[config.mk]
export PLATFORM = asap7
export DESIGN_NAME = uart_link_core
export DESIGN_NICKNAME = d
export VERILOG_FILES = /design/src/rtl/uart_link_pkg.sv /design/src/rtl/uart_rx_fifo.sv /design/src/rtl/uart_link_core.sv
export SDC_FILE = /design/constraint.sdc
export NUM_CORES = 1
export LEC_CHECK = 0
export BUFFER_PORTS_ARGS = -buffer_cell BUFx2_ASAP7_75t_R
export CAP_MARGIN = 20
export CORE_ASPECT_RATIO = 1.25
export CORE_MARGIN = 0.5
export CORE_UTILIZATION = 43
export CORNER = BC
export CTS_CLUSTER_DIAMETER = 40
export DETAILED_ROUTE_END_ITERATION = 8
export HOLD_SLACK_MARGIN = 10.0
export PLACE_DENSITY_LB_ADDON = 0.3
export SYNTH_ARGS = -nofsm -noshare
export SYNTH_HDL_FRONTEND = slang
export SYNTH_SLANG_ARGS = --single-unit
[constraint.sdc]
# times in ps, capacitances in fF
create_clock -name clk_50mhz -period 510 [get_ports clk_50mhz]
set_input_delay 25.5 -clock clk_50mhz [delete_from_list [all_inputs] [get_ports clk_50mhz]]
set_output_delay 25.5 -clock clk_50mhz [all_outputs]
set_load 2 [all_outputs]
[src/rtl/uart_link_pkg.sv]
// uart_link_pkg: shared enums and helpers for the UART link core
package uart_link_pkg;

    typedef enum logic [1:0] {PAR_NONE, PAR_EVEN, PAR_ODD} parity_e;

    typedef enum logic [2:0] {
        RX_IDLE, RX_START, RX_DATA, RX_PARITY, RX_STOP, RX_WAIT_IDLE
    } rx_state_e;

    typedef enum logic [2:0] {
        TX_IDLE, TX_START, TX_DATA, TX_PARITY, TX_STOP
    } tx_state_e;

    // Cycles per 16x oversample tick, never below one
    function automatic int baud_div(input int clock_freq, input int baud_rate);
        int d;
        d = clock_freq / (16 * baud_rate);
        return (d < 1) ? 1 : d;
    endfunction

    // Parity bit that makes the frame even/odd; payload is zero-extended to 9 bits
    function automatic logic parity_bit(input parity_e p, input logic [8:0] d);
        return (p == PAR_ODD) ? ~^d : ^d;
    endfunction

endpackage

[src/rtl/uart_rx_fifo.sv]
// uart_rx_fifo: show-ahead receive FIFO, power-of-two depth, wrapping pointers
module uart_rx_fifo #(
    parameter int WIDTH = 8,
    parameter int DEPTH = 16
) (
    input  logic                     clk,
    input  logic                     rst_n,
    input  logic                     push,
    input  logic [WIDTH-1:0]         push_data,
    input  logic                     pop,
    output logic [WIDTH-1:0]         head,
    output logic [$clog2(DEPTH):0]   count,
    output logic                     full,
    output logic                     empty
);

    localparam int AW = $clog2(DEPTH);

    logic [WIDTH-1:0] mem_q [DEPTH];
    logic [WIDTH-1:0] mem_d [DEPTH];
    logic [AW-1:0]    wr_ptr_q, wr_ptr_d, rd_ptr_q, rd_ptr_d;
    logic [AW:0]      count_q, count_d;
    logic             wr_en, rd_en;

    assign full  = (count_q == (AW+1)'(DEPTH));
    assign empty = (count_q == '0);
    assign head  = mem_q[rd_ptr_q];
    assign count = count_q;
    // A full FIFO still accepts a write when the head leaves in the same cycle
    assign wr_en = push && (!full || pop);
    assign rd_en = pop && !empty;

    // Next pointer, occupancy and storage contents
    always_comb begin
        mem_d    = mem_q;
        wr_ptr_d = wr_ptr_q;
        rd_ptr_d = rd_ptr_q;
        if (wr_en) begin
            mem_d[wr_ptr_q] = push_data;
            wr_ptr_d        = wr_ptr_q + 1'b1;
        end
        if (rd_en) rd_ptr_d = rd_ptr_q + 1'b1;
        count_d = count_q + (AW+1)'(wr_en) - (AW+1)'(rd_en);
    end

    // Storage needs no reset; validity is tracked by the pointers
    always_ff @(posedge clk) begin
        mem_q <= mem_d;
    end

    // Pointer and occupancy registers
    always_ff @(posedge clk or negedge rst_n) begin
        if (!rst_n) begin
            wr_ptr_q <= '0;
            rd_ptr_q <= '0;
            count_q  <= '0;
        end else begin
            wr_ptr_q <= wr_ptr_d;
            rd_ptr_q <= rd_ptr_d;
            count_q  <= count_d;
        end
    end

endmodule

[src/rtl/uart_link_core.sv]
// uart_link_core: full-duplex UART with 16x oversampled receiver, RX FIFO and activity indicator
module uart_link_core
    import uart_link_pkg::*;
#(
    parameter int      CLOCK_FREQ      = 50_000_000,
    parameter int      BAUD_RATE       = 9600,
    parameter int      DATA_BITS       = 8,
    parameter parity_e PARITY          = PAR_NONE,
    parameter int      RX_FIFO_DEPTH   = 16,
    parameter int      ACTIVITY_CYCLES = 5_000_000
) (
    input  logic                           clk_50mhz,
    input  logic                           reset_n,
    input  logic                           uart_rx,
    output logic                           uart_tx,
    input  logic [DATA_BITS-1:0]           tx_data,
    input  logic                           tx_valid,
    output logic                           tx_ready,
    output logic [DATA_BITS-1:0]           rx_data,
    output logic                           rx_valid,
    input  logic                           rx_ready,
    output logic [$clog2(RX_FIFO_DEPTH):0] rx_fifo_count,
    output logic                           rx_overrun,
    output logic                           rx_frame_err,
    output logic                           rx_parity_err,
    input  logic                           err_clear,
    output logic                           link_active
);

    localparam int DIV = baud_div(CLOCK_FREQ, BAUD_RATE);
    localparam int TW  = (DIV > 1) ? $clog2(DIV) : 1;
    localparam int CW  = $clog2(ACTIVITY_CYCLES + 1);

    logic [TW-1:0]        tick_cnt_q, tick_cnt_d;
    logic [1:0]           sync_q, sync_d;
    rx_state_e            rx_state_q, rx_state_d;
    logic [3:0]           rx_tick_q, rx_tick_d, rx_bit_q, rx_bit_d;
    logic [DATA_BITS-1:0] rx_shift_q, rx_shift_d;
    logic                 rx_bad_q, rx_bad_d, push_q, push_d, perr_q, perr_d, ferr_q, ferr_d;
    tx_state_e            tx_state_q, tx_state_d;
    logic [3:0]           tx_tick_q, tx_tick_d, tx_bit_q, tx_bit_d;
    logic [DATA_BITS-1:0] tx_shift_q, tx_shift_d;
    logic                 tx_par_q, tx_par_d, tx_line_q, tx_line_d;
    logic                 ovr_q, ovr_d;
    logic [CW-1:0]        act_q, act_d;
    logic                 tick, rx_s, rx_sample, tx_done, accept, pop, fifo_full, fifo_empty;

    assign tick      = (tick_cnt_q == TW'(DIV - 1));
    assign rx_s      = sync_q[1];
    assign rx_sample = tick && (rx_tick_q == 4'd15);
    assign tx_done   = tick && (tx_tick_q == 4'd15);
    assign tx_ready  = (tx_state_q == TX_IDLE);
    assign accept    = tx_valid && tx_ready;
    assign rx_valid  = !fifo_empty;
    assign pop       = rx_valid && rx_ready;

    uart_rx_fifo #(.WIDTH(DATA_BITS), .DEPTH(RX_FIFO_DEPTH)) u_fifo (
        .clk       (clk_50mhz),
        .rst_n     (reset_n),
        .push      (push_q),
        .push_data (rx_shift_q),
        .pop       (pop),
        .head      (rx_data),
        .count     (rx_fifo_count),
        .full      (fifo_full),
        .empty     (fifo_empty)
    );

    // Oversample tick divider and input synchronizer
    always_comb begin
        tick_cnt_d = tick ? '0 : tick_cnt_q + 1'b1;
        sync_d     = {sync_q[0], uart_rx};
    end

    // Receiver: start validation at mid-bit, then one sample every 16 ticks
    always_comb begin
        rx_state_d = rx_state_q;
        rx_tick_d  = tick ? rx_tick_q + 4'd1 : rx_tick_q;
        rx_bit_d   = rx_bit_q;
        rx_shift_d = rx_shift_q;
        rx_bad_d   = rx_bad_q;
        push_d     = 1'b0;
        perr_d     = 1'b0;
        ferr_d     = 1'b0;
        case (rx_state_q)
            RX_IDLE: begin
                rx_tick_d = '0;
                if (!rx_s) begin
                    rx_state_d = RX_START;
                    rx_bad_d   = 1'b0;
                end
            end
            RX_START: if (tick && rx_tick_q == 4'd7) begin
                rx_tick_d  = '0;
                rx_bit_d   = '0;
                rx_state_d = rx_s ? RX_IDLE : RX_DATA;
            end
            RX_DATA: if (rx_sample) begin
                rx_shift_d = {rx_s, rx_shift_q[DATA_BITS-1:1]};
                rx_bit_d   = rx_bit_q + 4'd1;
                if (rx_bit_q == 4'(DATA_BITS - 1))
                    rx_state_d = (PARITY == PAR_NONE) ? RX_STOP : RX_PARITY;
            end
            RX_PARITY: if (rx_sample) begin
                if (rx_s != parity_bit(PARITY, 9'(rx_shift_q))) begin
                    perr_d   = 1'b1;
                    rx_bad_d = 1'b1;
                end
                rx_state_d = RX_STOP;
            end
            RX_STOP: if (rx_sample) begin
                if (rx_s) begin
                    push_d     = !rx_bad_q;
                    rx_state_d = RX_IDLE;
                end else begin
                    ferr_d     = 1'b1;
                    rx_state_d = RX_WAIT_IDLE;
                end
            end
            RX_WAIT_IDLE: if (rx_s) rx_state_d = RX_IDLE;
            default: rx_state_d = RX_IDLE;
        endcase
    end

    // Transmitter: registered line output, each frame bit held for 16 ticks
    always_comb begin
        tx_state_d = tx_state_q;
        tx_tick_d  = tick ? tx_tick_q + 4'd1 : tx_tick_q;
        tx_bit_d   = tx_bit_q;
        tx_shift_d = tx_shift_q;
        tx_par_d   = tx_par_q;
        case (tx_state_q)
            TX_IDLE: begin
                tx_tick_d = '0;
                if (tx_valid) begin
                    tx_state_d = TX_START;
                    tx_shift_d = tx_data;
                    tx_par_d   = parity_bit(PARITY, 9'(tx_data));
                end
            end
            TX_START: if (tx_done) begin
                tx_state_d = TX_DATA;
                tx_bit_d   = '0;
            end
            TX_DATA: if (tx_done) begin
                tx_shift_d = tx_shift_q >> 1;
                tx_bit_d   = tx_bit_q + 4'd1;
                if (tx_bit_q == 4'(DATA_BITS - 1))
                    tx_state_d = (PARITY == PAR_NONE) ? TX_STOP : TX_PARITY;
            end
            TX_PARITY: if (tx_done) tx_state_d = TX_STOP;
            TX_STOP:   if (tx_done) tx_state_d = TX_IDLE;
            default:   tx_state_d = TX_IDLE;
        endcase
        tx_line_d = (tx_state_d == TX_START)  ? 1'b0 :
                    (tx_state_d == TX_DATA)   ? tx_shift_d[0] :
                    (tx_state_d == TX_PARITY) ? tx_par_d : 1'b1;
    end

    // Sticky overrun (set beats clear) and retriggerable activity stretcher
    always_comb begin
        ovr_d = (push_q && fifo_full && !pop) ? 1'b1 : (err_clear ? 1'b0 : ovr_q);
        act_d = (push_q || accept) ? CW'(ACTIVITY_CYCLES) :
                (act_q != '0)      ? act_q - 1'b1 : act_q;
    end

    // State registers; synchronizer resets high so reset release is not a start bit
    always_ff @(posedge clk_50mhz or negedge reset_n) begin
        if (!reset_n) begin
            tick_cnt_q <= '0;
            sync_q     <= 2'b11;
            rx_state_q <= RX_IDLE;
            rx_tick_q  <= '0;
            rx_bit_q   <= '0;
            rx_shift_q <= '0;
            rx_bad_q   <= 1'b0;
            push_q     <= 1'b0;
            perr_q     <= 1'b0;
            ferr_q     <= 1'b0;
            tx_state_q <= TX_IDLE;
            tx_tick_q  <= '0;
            tx_bit_q   <= '0;
            tx_shift_q <= '0;
            tx_par_q   <= 1'b0;
            tx_line_q  <= 1'b1;
            ovr_q      <= 1'b0;
            act_q      <= '0;
        end else begin
            tick_cnt_q <= tick_cnt_d;
            sync_q     <= sync_d;
            rx_state_q <= rx_state_d;
            rx_tick_q  <= rx_tick_d;
            rx_bit_q   <= rx_bit_d;
            rx_shift_q <= rx_shift_d;
            rx_bad_q   <= rx_bad_d;
            push_q     <= push_d;
            perr_q     <= perr_d;
            ferr_q     <= ferr_d;
            tx_state_q <= tx_state_d;
            tx_tick_q  <= tx_tick_d;
            tx_bit_q   <= tx_bit_d;
            tx_shift_q <= tx_shift_d;
            tx_par_q   <= tx_par_d;
            tx_line_q  <= tx_line_d;
            ovr_q      <= ovr_d;
            act_q      <= act_d;
        end
    end

    assign uart_tx       = tx_line_q;
    assign rx_overrun    = ovr_q;
    assign rx_frame_err  = ferr_q;
    assign rx_parity_err = perr_q;
    assign link_active   = (act_q != '0);

endmodule
==> impl_metrics.py, run 1 <==
metrics = {
    "grt": {
        "grt_use_total_pct": 8.99,
        "grt_pass1_vias": 9658,
        "grt_max_degree": 71,
        "grt_pass1_wl_mm": 4.91,
        "gr-total-overflow": 0,
    },
    "route": {
        "drc": 0,
        "antenna_left": 0,
        "vias_per_cell": 7.32,
        "drt_iter0_drc": 194,
        "wirelength_mm": 3.16,
        "vias": 10680,
        "routedWlPerCell_um": 2.17,
        "firstDrtPassIters": 4,
    },
    "cells_and_area": {
        "final_core_utilization_pct": 47.2,
        "nets": 1309,
        "area_growth_pct": 8.32,
        "diodes": 0,
        "fill_cells": 1865,
        "design_area_um2": 177,
        "drive_gt1_share_pct": 25.4,
    },
    "placed_design": {
        "port-buffer-count": 33,
        "dp_hpwl_mm": 2.14,
        "dp_slack_ps": 174,
        "gp_congestion": 0.583,
        "placed_area_um2": 169,
    },
    "worst_setup_path": {
        "path_cells": "INVx1, OA211x2, OR3x1, AND3x1, AO21x1, BUFx2",
        "r2r_setup_slack_ps": 165,
        "cp.required_ps": 485,
        "crit_path_top_delay_cell": "DFFASRHQNx1",
        "cp_num_buf_inv": 2,
        "crit_family": "flip-flops",
        "path_class": "reg2out",
        "startpoint_type": "register",
        "crit_fanout": 31,
        "crit_path_end_kind": "output port",
        "crit_arrival_ps": 376,
        "slowest_delay_ps": 106,
    },
    "cts": {
        "clock-sinks": 220,
        "worstSkewPairLatency_ps": 63,
        "h-tree-depth": 1,
        "clk_pin_slew_worst_paths_ps": 15,
        "cts_buffers": 13,
        "ctsLongestPathBuffers": 3,
        "cts_tree": "done",
        "post-cts-setup-buffers": 0,
        "cts_root_buf": "BUFx8",
    },
    "timing": {
        "setup_ws_ps": 108,
        "grt_setup_unrepaired": "no",
        "finalSetupTns_ps": 0,
        "fmax_mhz": 2490,
        "setup_viol": 0,
        "clock_skew_ps": 6.99,
        "max_slew_margin_pct": 42.1,
        "hold_viol": 0,
        "period_share_pct": 78.8,
        "worst_pin_slew_ps": 185,
        "min_period_ps": 402,
        "maxSlewViolCount": 0,
    },
    "power": {
        "powerDensity_nw_per_um2": 10100,
        "totalPowerFinal_uw": 1780,
        "peakVddDrop_mv": 4.04,
        "leakage_uw": 0.108,
    },
    "status": {
        "status": "complete, no violations",
    },
    "die": {
        "die_area_um2": 420,
        "start_util_pct": 43.6,
        "core_um2": 374,
        "dieWidth_um": 18.4,
        "die_y_um": 22.8,
        "boundaryPins": 34,
        "rows": 80,
    },
    "min_path": {
        "hold_path.class": "in2async",
    },
    "yosys": {
        "synthDistinctLibCells": 33,
        "async_flop_share_pct": 41.8,
        "yosys_register_bits": 220,
        "syn_area_um2": 163,
        "synthCells": 1190,
        "seq_area_frac_synth_pct": 44.2,
        "syn_avg_cell_area_um2": 0.137,
        "ys_warn_count": 1,
        "synth_ff_type": "DFFHQNx1",
    },
    "job": {
        "max-cap-violations": 0,
    },
}
-- timing repair --
item | in CTS | in global routing
hold buffers | 40 | 0
resized for setup | 0 | 0
hold endpoints to repair | 55 | 0
-- cell usage after synthesis (21+ instances only) --
cell type	count	area, µm²
OA21x2	52	5.31
BUFx2	75	5.47
INVx1	110	4.81
OA211x2	58	6.77
NAND2x1	118	10.3
AOI21x1	112	13.1
AND2x2	48	4.20
AND3x1	143	12.5
OR2x2	21	1.84
DFFHQNx1	128	37.3
OR3x1	36	3.15
XNOR2x2	35	5.61
DFFASRHQNx1	92	34.9
AO21x1	49	4.29
-- layout by cell type, fill, tap and decap left out, types with 3 or more instances in the layout --
cell | netlist | final
OR3x1 | 36 | 36
AND5x1 | 9 | 9
BUFx2 | 75 | 74
INVx1 | 110 | 110
AO21x1 | 49 | 49
OA211x2 | 58 | 58
NAND3x1 | 3 | 3
AOI211x1 | 3 | 3
DFFASRHQNx1 | 92 | 92
OAI21x1 | 14 | 14
OA21x2 | 52 | 52
NOR2x1 | 16 | 16
AND4x1 | 17 | 17
OR5x1 | 7 | 7
OR4x1 | 11 | 11
XOR2x2 | 11 | 11
NAND2x1 | 118 | 118
AO32x1 | 8 | 8
BUFx3 | 3 | 3
DFFHQNx1 | 128 | 128
TIEHIx1 | 1 | 92
BUFx8 | 0 | 3
AND3x1 | 143 | 143
AOI21x1 | 112 | 112
AND2x2 | 48 | 48
XNOR2x2 | 35 | 35
OA31x2 | 4 | 4
OR2x2 | 21 | 21
BUFx16f | 0 | 10
-- metrics by stage --
step | hold slack (ps) | cells
6_report | 11.7 | 1460
5_1_grt | 13.8 | 1460
4_1_cts | 11.9 | 1460
3_5_place_dp | 26.7 | 1399
3_3_place_gp | 26.7 | 1399
2_1_floorplan | -0.292 | 1281
-- worst min-delay path, stage by stage --
cell,delay (ps)
BUFx2,10
BUFx2,11
BUFx2,11
BUFx2,32
-- routing by layer --
layer	global-route usage, %	routed length, µm	part of all wire (%)
M4	1.64	180	5.7
M5	1.20	43	1.4
M6	0	0	0
M2	20.2	1240	39
M3	20.4	1700	54
M7	0	0	0
-- report_power, final --
part	switching [µW]	internal (µW)	leakage, µW	total [µW]
clock network	234	266	0.00495	500
registers	62.0	624	0.0270	686
logic	274	320	0.0764	594
-- final timing paths --
check,startpoint,end,cells past startpoint
setup / recovery,u_fifo.rd_ptr_q[0],rx_data[4],6
min in group clk_50mhz,tx_valid,tx_shift_q[7],4
hold reg to reg,u_fifo.mem_q[78],u_fifo.mem_q[78],1
setup reg to reg,u_fifo.count[2],u_fifo.mem_q[63],5
hold / removal,reset_n,tx_shift_q[1],4
max in group asynchronous,reset_n,rx_shift_q[6],5
-- layout make-up --
| cell class | instances | area [µm²] | area share [%] |
|---|---|---|---|
| flip-flops and latches | 220 | 72.2 | 40.8 |
| clock inverters | 4 | 0.365 | 0.206 |
| clock buffers | 17 | 4.71 | 2.66 |
| multi-input cells | 780 | 80.3 | 45.4 |
| well taps | 160 | 4.67 | 2.64 |
| tie cells | 92 | 4.02 | 2.28 |
| inverters | 110 | 4.81 | 2.72 |
| repair buffers | 77 | 5.73 | 3.24 |
-- state kept, by name, summed over array words and instances (netlist names), 2 cells and up --
register         flops
rx_shift_q           8
tick_cnt_q           9
rx_bit_q             4
tx_state_q           3
tx_bit_q             4
u_fifo.wr_ptr_q      4
rx_tick_q            4
u_fifo.rd_ptr_q      4
rx_state_q           3
tx_tick_q            4
sync_q               2
act_q               23
u_fifo.count         5
tx_shift_q           8
u_fifo.mem_q       128
-- cells by family (layout without fill, tap and decap cells) --
group,Yosys count,count (layout),share of synthesized area (%)
xor+xnor,46,46,4.52
flops,220,220,44.2
fa+ha+maj,1,1,0.125
simple gates,430,430,23.7
compound gates,303,303,20.8
buf+inv,189,208,6.55
other cells,1,92,0.0268
Note: power is estimated with default switching activity, not from simulation.
==> inputs of run 2 (changes only) <==
- clock period: 510 -> 325 ps (I/O delays scaled with it)
==> run 2 against run 1 <==
Net effect:
- clock power is 76% higher
- largest power group unchanged
- final cell count rose by 2.6%
- setup slack lost 95 ps
- critical path depth unchanged
- routed wire length fell by 0.95%
- largest cell class unchanged
- combinational power increased by 66%
- sequential cell count did not move
- power rose by 64%
- clock skew is 0.68 ps lower
==> impl_metrics.py, run 2 (synthesis gave the netlist of run 1 again) <==
metrics = {
    "worst_setup_path": {
        "crit_top_cell": "AO21x1",
        "crit_path_end_kind": "output port",
        "cp.required_ps": 309,
        "crit_fanout": 70,
        "path_cells": "BUFx6f, OA211x2, OA21x2, AO21x1, AO21x1, BUFx2",
        "crit_arrival_ps": 296,
        "crit_path_top_delay_cell": "OA211x2",
        "path_class": "reg2out",
        "startpoint_type": "register",
        "slowest_delay_ps": 57,
    },
    "route": {
        "dr_wl_m4_um": 217,
        "vias": 10859,
        "drt_iter0_drc": 230,
        "vias_per_cell": 7.25,
        "firstDrtPassIters": 3,
        "wirelength_mm": 3.13,
        "drc": 0,
        "m2Wirelength_mm": 1.23,
        "dr_wl_m3_mm": 1.65,
        "routedWlPerCell_um": 2.09,
        "antenna_left": 0,
    },
    "die": {
        "start_util_pct": 43.6,
        "die_y_um": 22.8,
        "core_um2": 374,
        "boundaryPins": 34,
        "rows": 80,
        "dieWidth_um": 18.4,
        "die_area_um2": 420,
    },
    "cts": {
        "worstSkewPairLatency_ps": 63,
        "clk_pin_slew_worst_paths_ps": 15,
        "cts_buffers": 14,
        "ctsLongestPathBuffers": 3,
        "h-tree-depth": 1,
        "cts_root_buf": "BUFx8",
        "cts_tree": "done",
        "clock-sinks": 220,
    },
    "timing": {
        "hold_slack_ps": 10.4,
        "min_period_ps": 312,
        "finalSetupTns_ps": 0,
        "grt_setup_unrepaired": "no",
        "maxSlewViolCount": 0,
        "hold_viol": 0,
        "fmax_mhz": 3210,
        "worst_pin_slew_ps": 132,
        "max_slew_margin_pct": 58.7,
        "setup_viol": 0,
        "period_share_pct": 95.9,
        "clock_skew_ps": 6.30,
    },
    "grt": {
        "grt_use_m3_pct": 20.0,
        "grt_max_degree": 82,
        "grtUsagem4_pct": 1.53,
        "grt_pass1_vias": 9972,
        "grt_pass1_wl_mm": 4.97,
        "gr-total-overflow": 0,
        "top_usage_layer": "M2",
        "m2_usage_pct": 21.0,
        "grt_use_total_pct": 9.03,
    },
    "cells_and_area": {
        "area_growth_pct": 10.8,
        "ff_latch_area_um2": 72.2,
        "fill_cells": 1856,
        "multiInputGateArea_um2": 80.3,
        "final_cells": 1498,
        "drive_gt1_share_pct": 27.5,
        "top_register": "u_fifo.mem_q",
        "nets": 1345,
        "largestRegisters": "u_fifo.mem_q (128), act_q (23), tick_cnt_q (9)",
        "final_common_cell": "AND3x1",
        "largest_reg_flops": 128,
        "diodes": 0,
        "final_cell_mix": "143 x AND3x1, 128 x DFFHQNx1, 118 x NAND2x1",
    },
    "placed_design": {
        "gp_congestion": 0.566,
        "dp_hpwl_mm": 2.11,
        "dp_cells": 1423,
        "port-buffer-count": 33,
    },
    "power": {
        "peakVddDrop_mv": 7.60,
        "leakage_uw": 0.113,
        "powerDensity_nw_per_um2": 16100,
    },
    "min_path": {
        "hold_path.class": "in2async",
    },
    "job": {
        "max-cap-violations": 0,
    },
    "status": {
        "status": "complete, no violations",
    },
}
-- run 2: critical path, delay by kind of cell (launching register included) --
kind | cells | cell delay [ps]
buf+inv | 2 | 46
flops | 1 | 46
compound gates | 4 | 107
-- run 2: power breakdown --
part           switching [µW]  internal (µW)
sequential               64.4            979
combinational             480            509
clock                     375            503
-- run 2: layout make-up --
type	count	share of cell area, %
inverter	110	2.66
tie	92	2.22
sequential	220	39.9
timing repair buffer	112	4.80
tap	160	2.58
clock inverter	1	0.177
multi-input combinational	780	44.4
clock buffer	23	3.25
-- run 2: path summary, 6_finish.rpt --
kind | start | endpoint | slack (ps) | depth (start not counted)
worst max-delay path | u_fifo.rd_ptr_q[1] | rx_data[2] | 13 | 6
worst min-delay path | reset_n | tx_shift_q[4] | 10 | 5
worst max register to register | u_fifo.count[2] | u_fifo.mem_q[68] | 52 | 5
worst min register to register | sync_q[0] | sync_q[1] | 31 | 1
max in group asynchronous | reset_n | sync_q[1] | 258 | 5
min in group clk_50mhz | err_clear | rx_overrun | 16 | 7
-- run 2: layer usage --
layer | part of all wire, % | vias to the layer above
M1 | - | 4247
M2 | 39 | 6139
M3 | 53 | 446
M4 | 6.9 | 27
M5 | 1.3 | 0
M6 | 0 | 0
M7 | 0 | -
-- run 2: metrics by stage --
step	setup WS, ps	total power, µW	cell area [µm²]	utilization (%)
finish	13.2	2910	181	48.3
global route	12.4	2990	181	48.3
CTS	23.7	2920	181	48.3
detailed placement	58.1	2040	171	45.7
floorplan	71.6	1890	167	-
global placement	61.8	2040	171	45.7
-- run 2: timing repair --
action	in CTS	in global routing
endpoints found under the hold margin	47	0
setup buffers	0	0
gates resized for setup	0	0
hold buffers	51	0
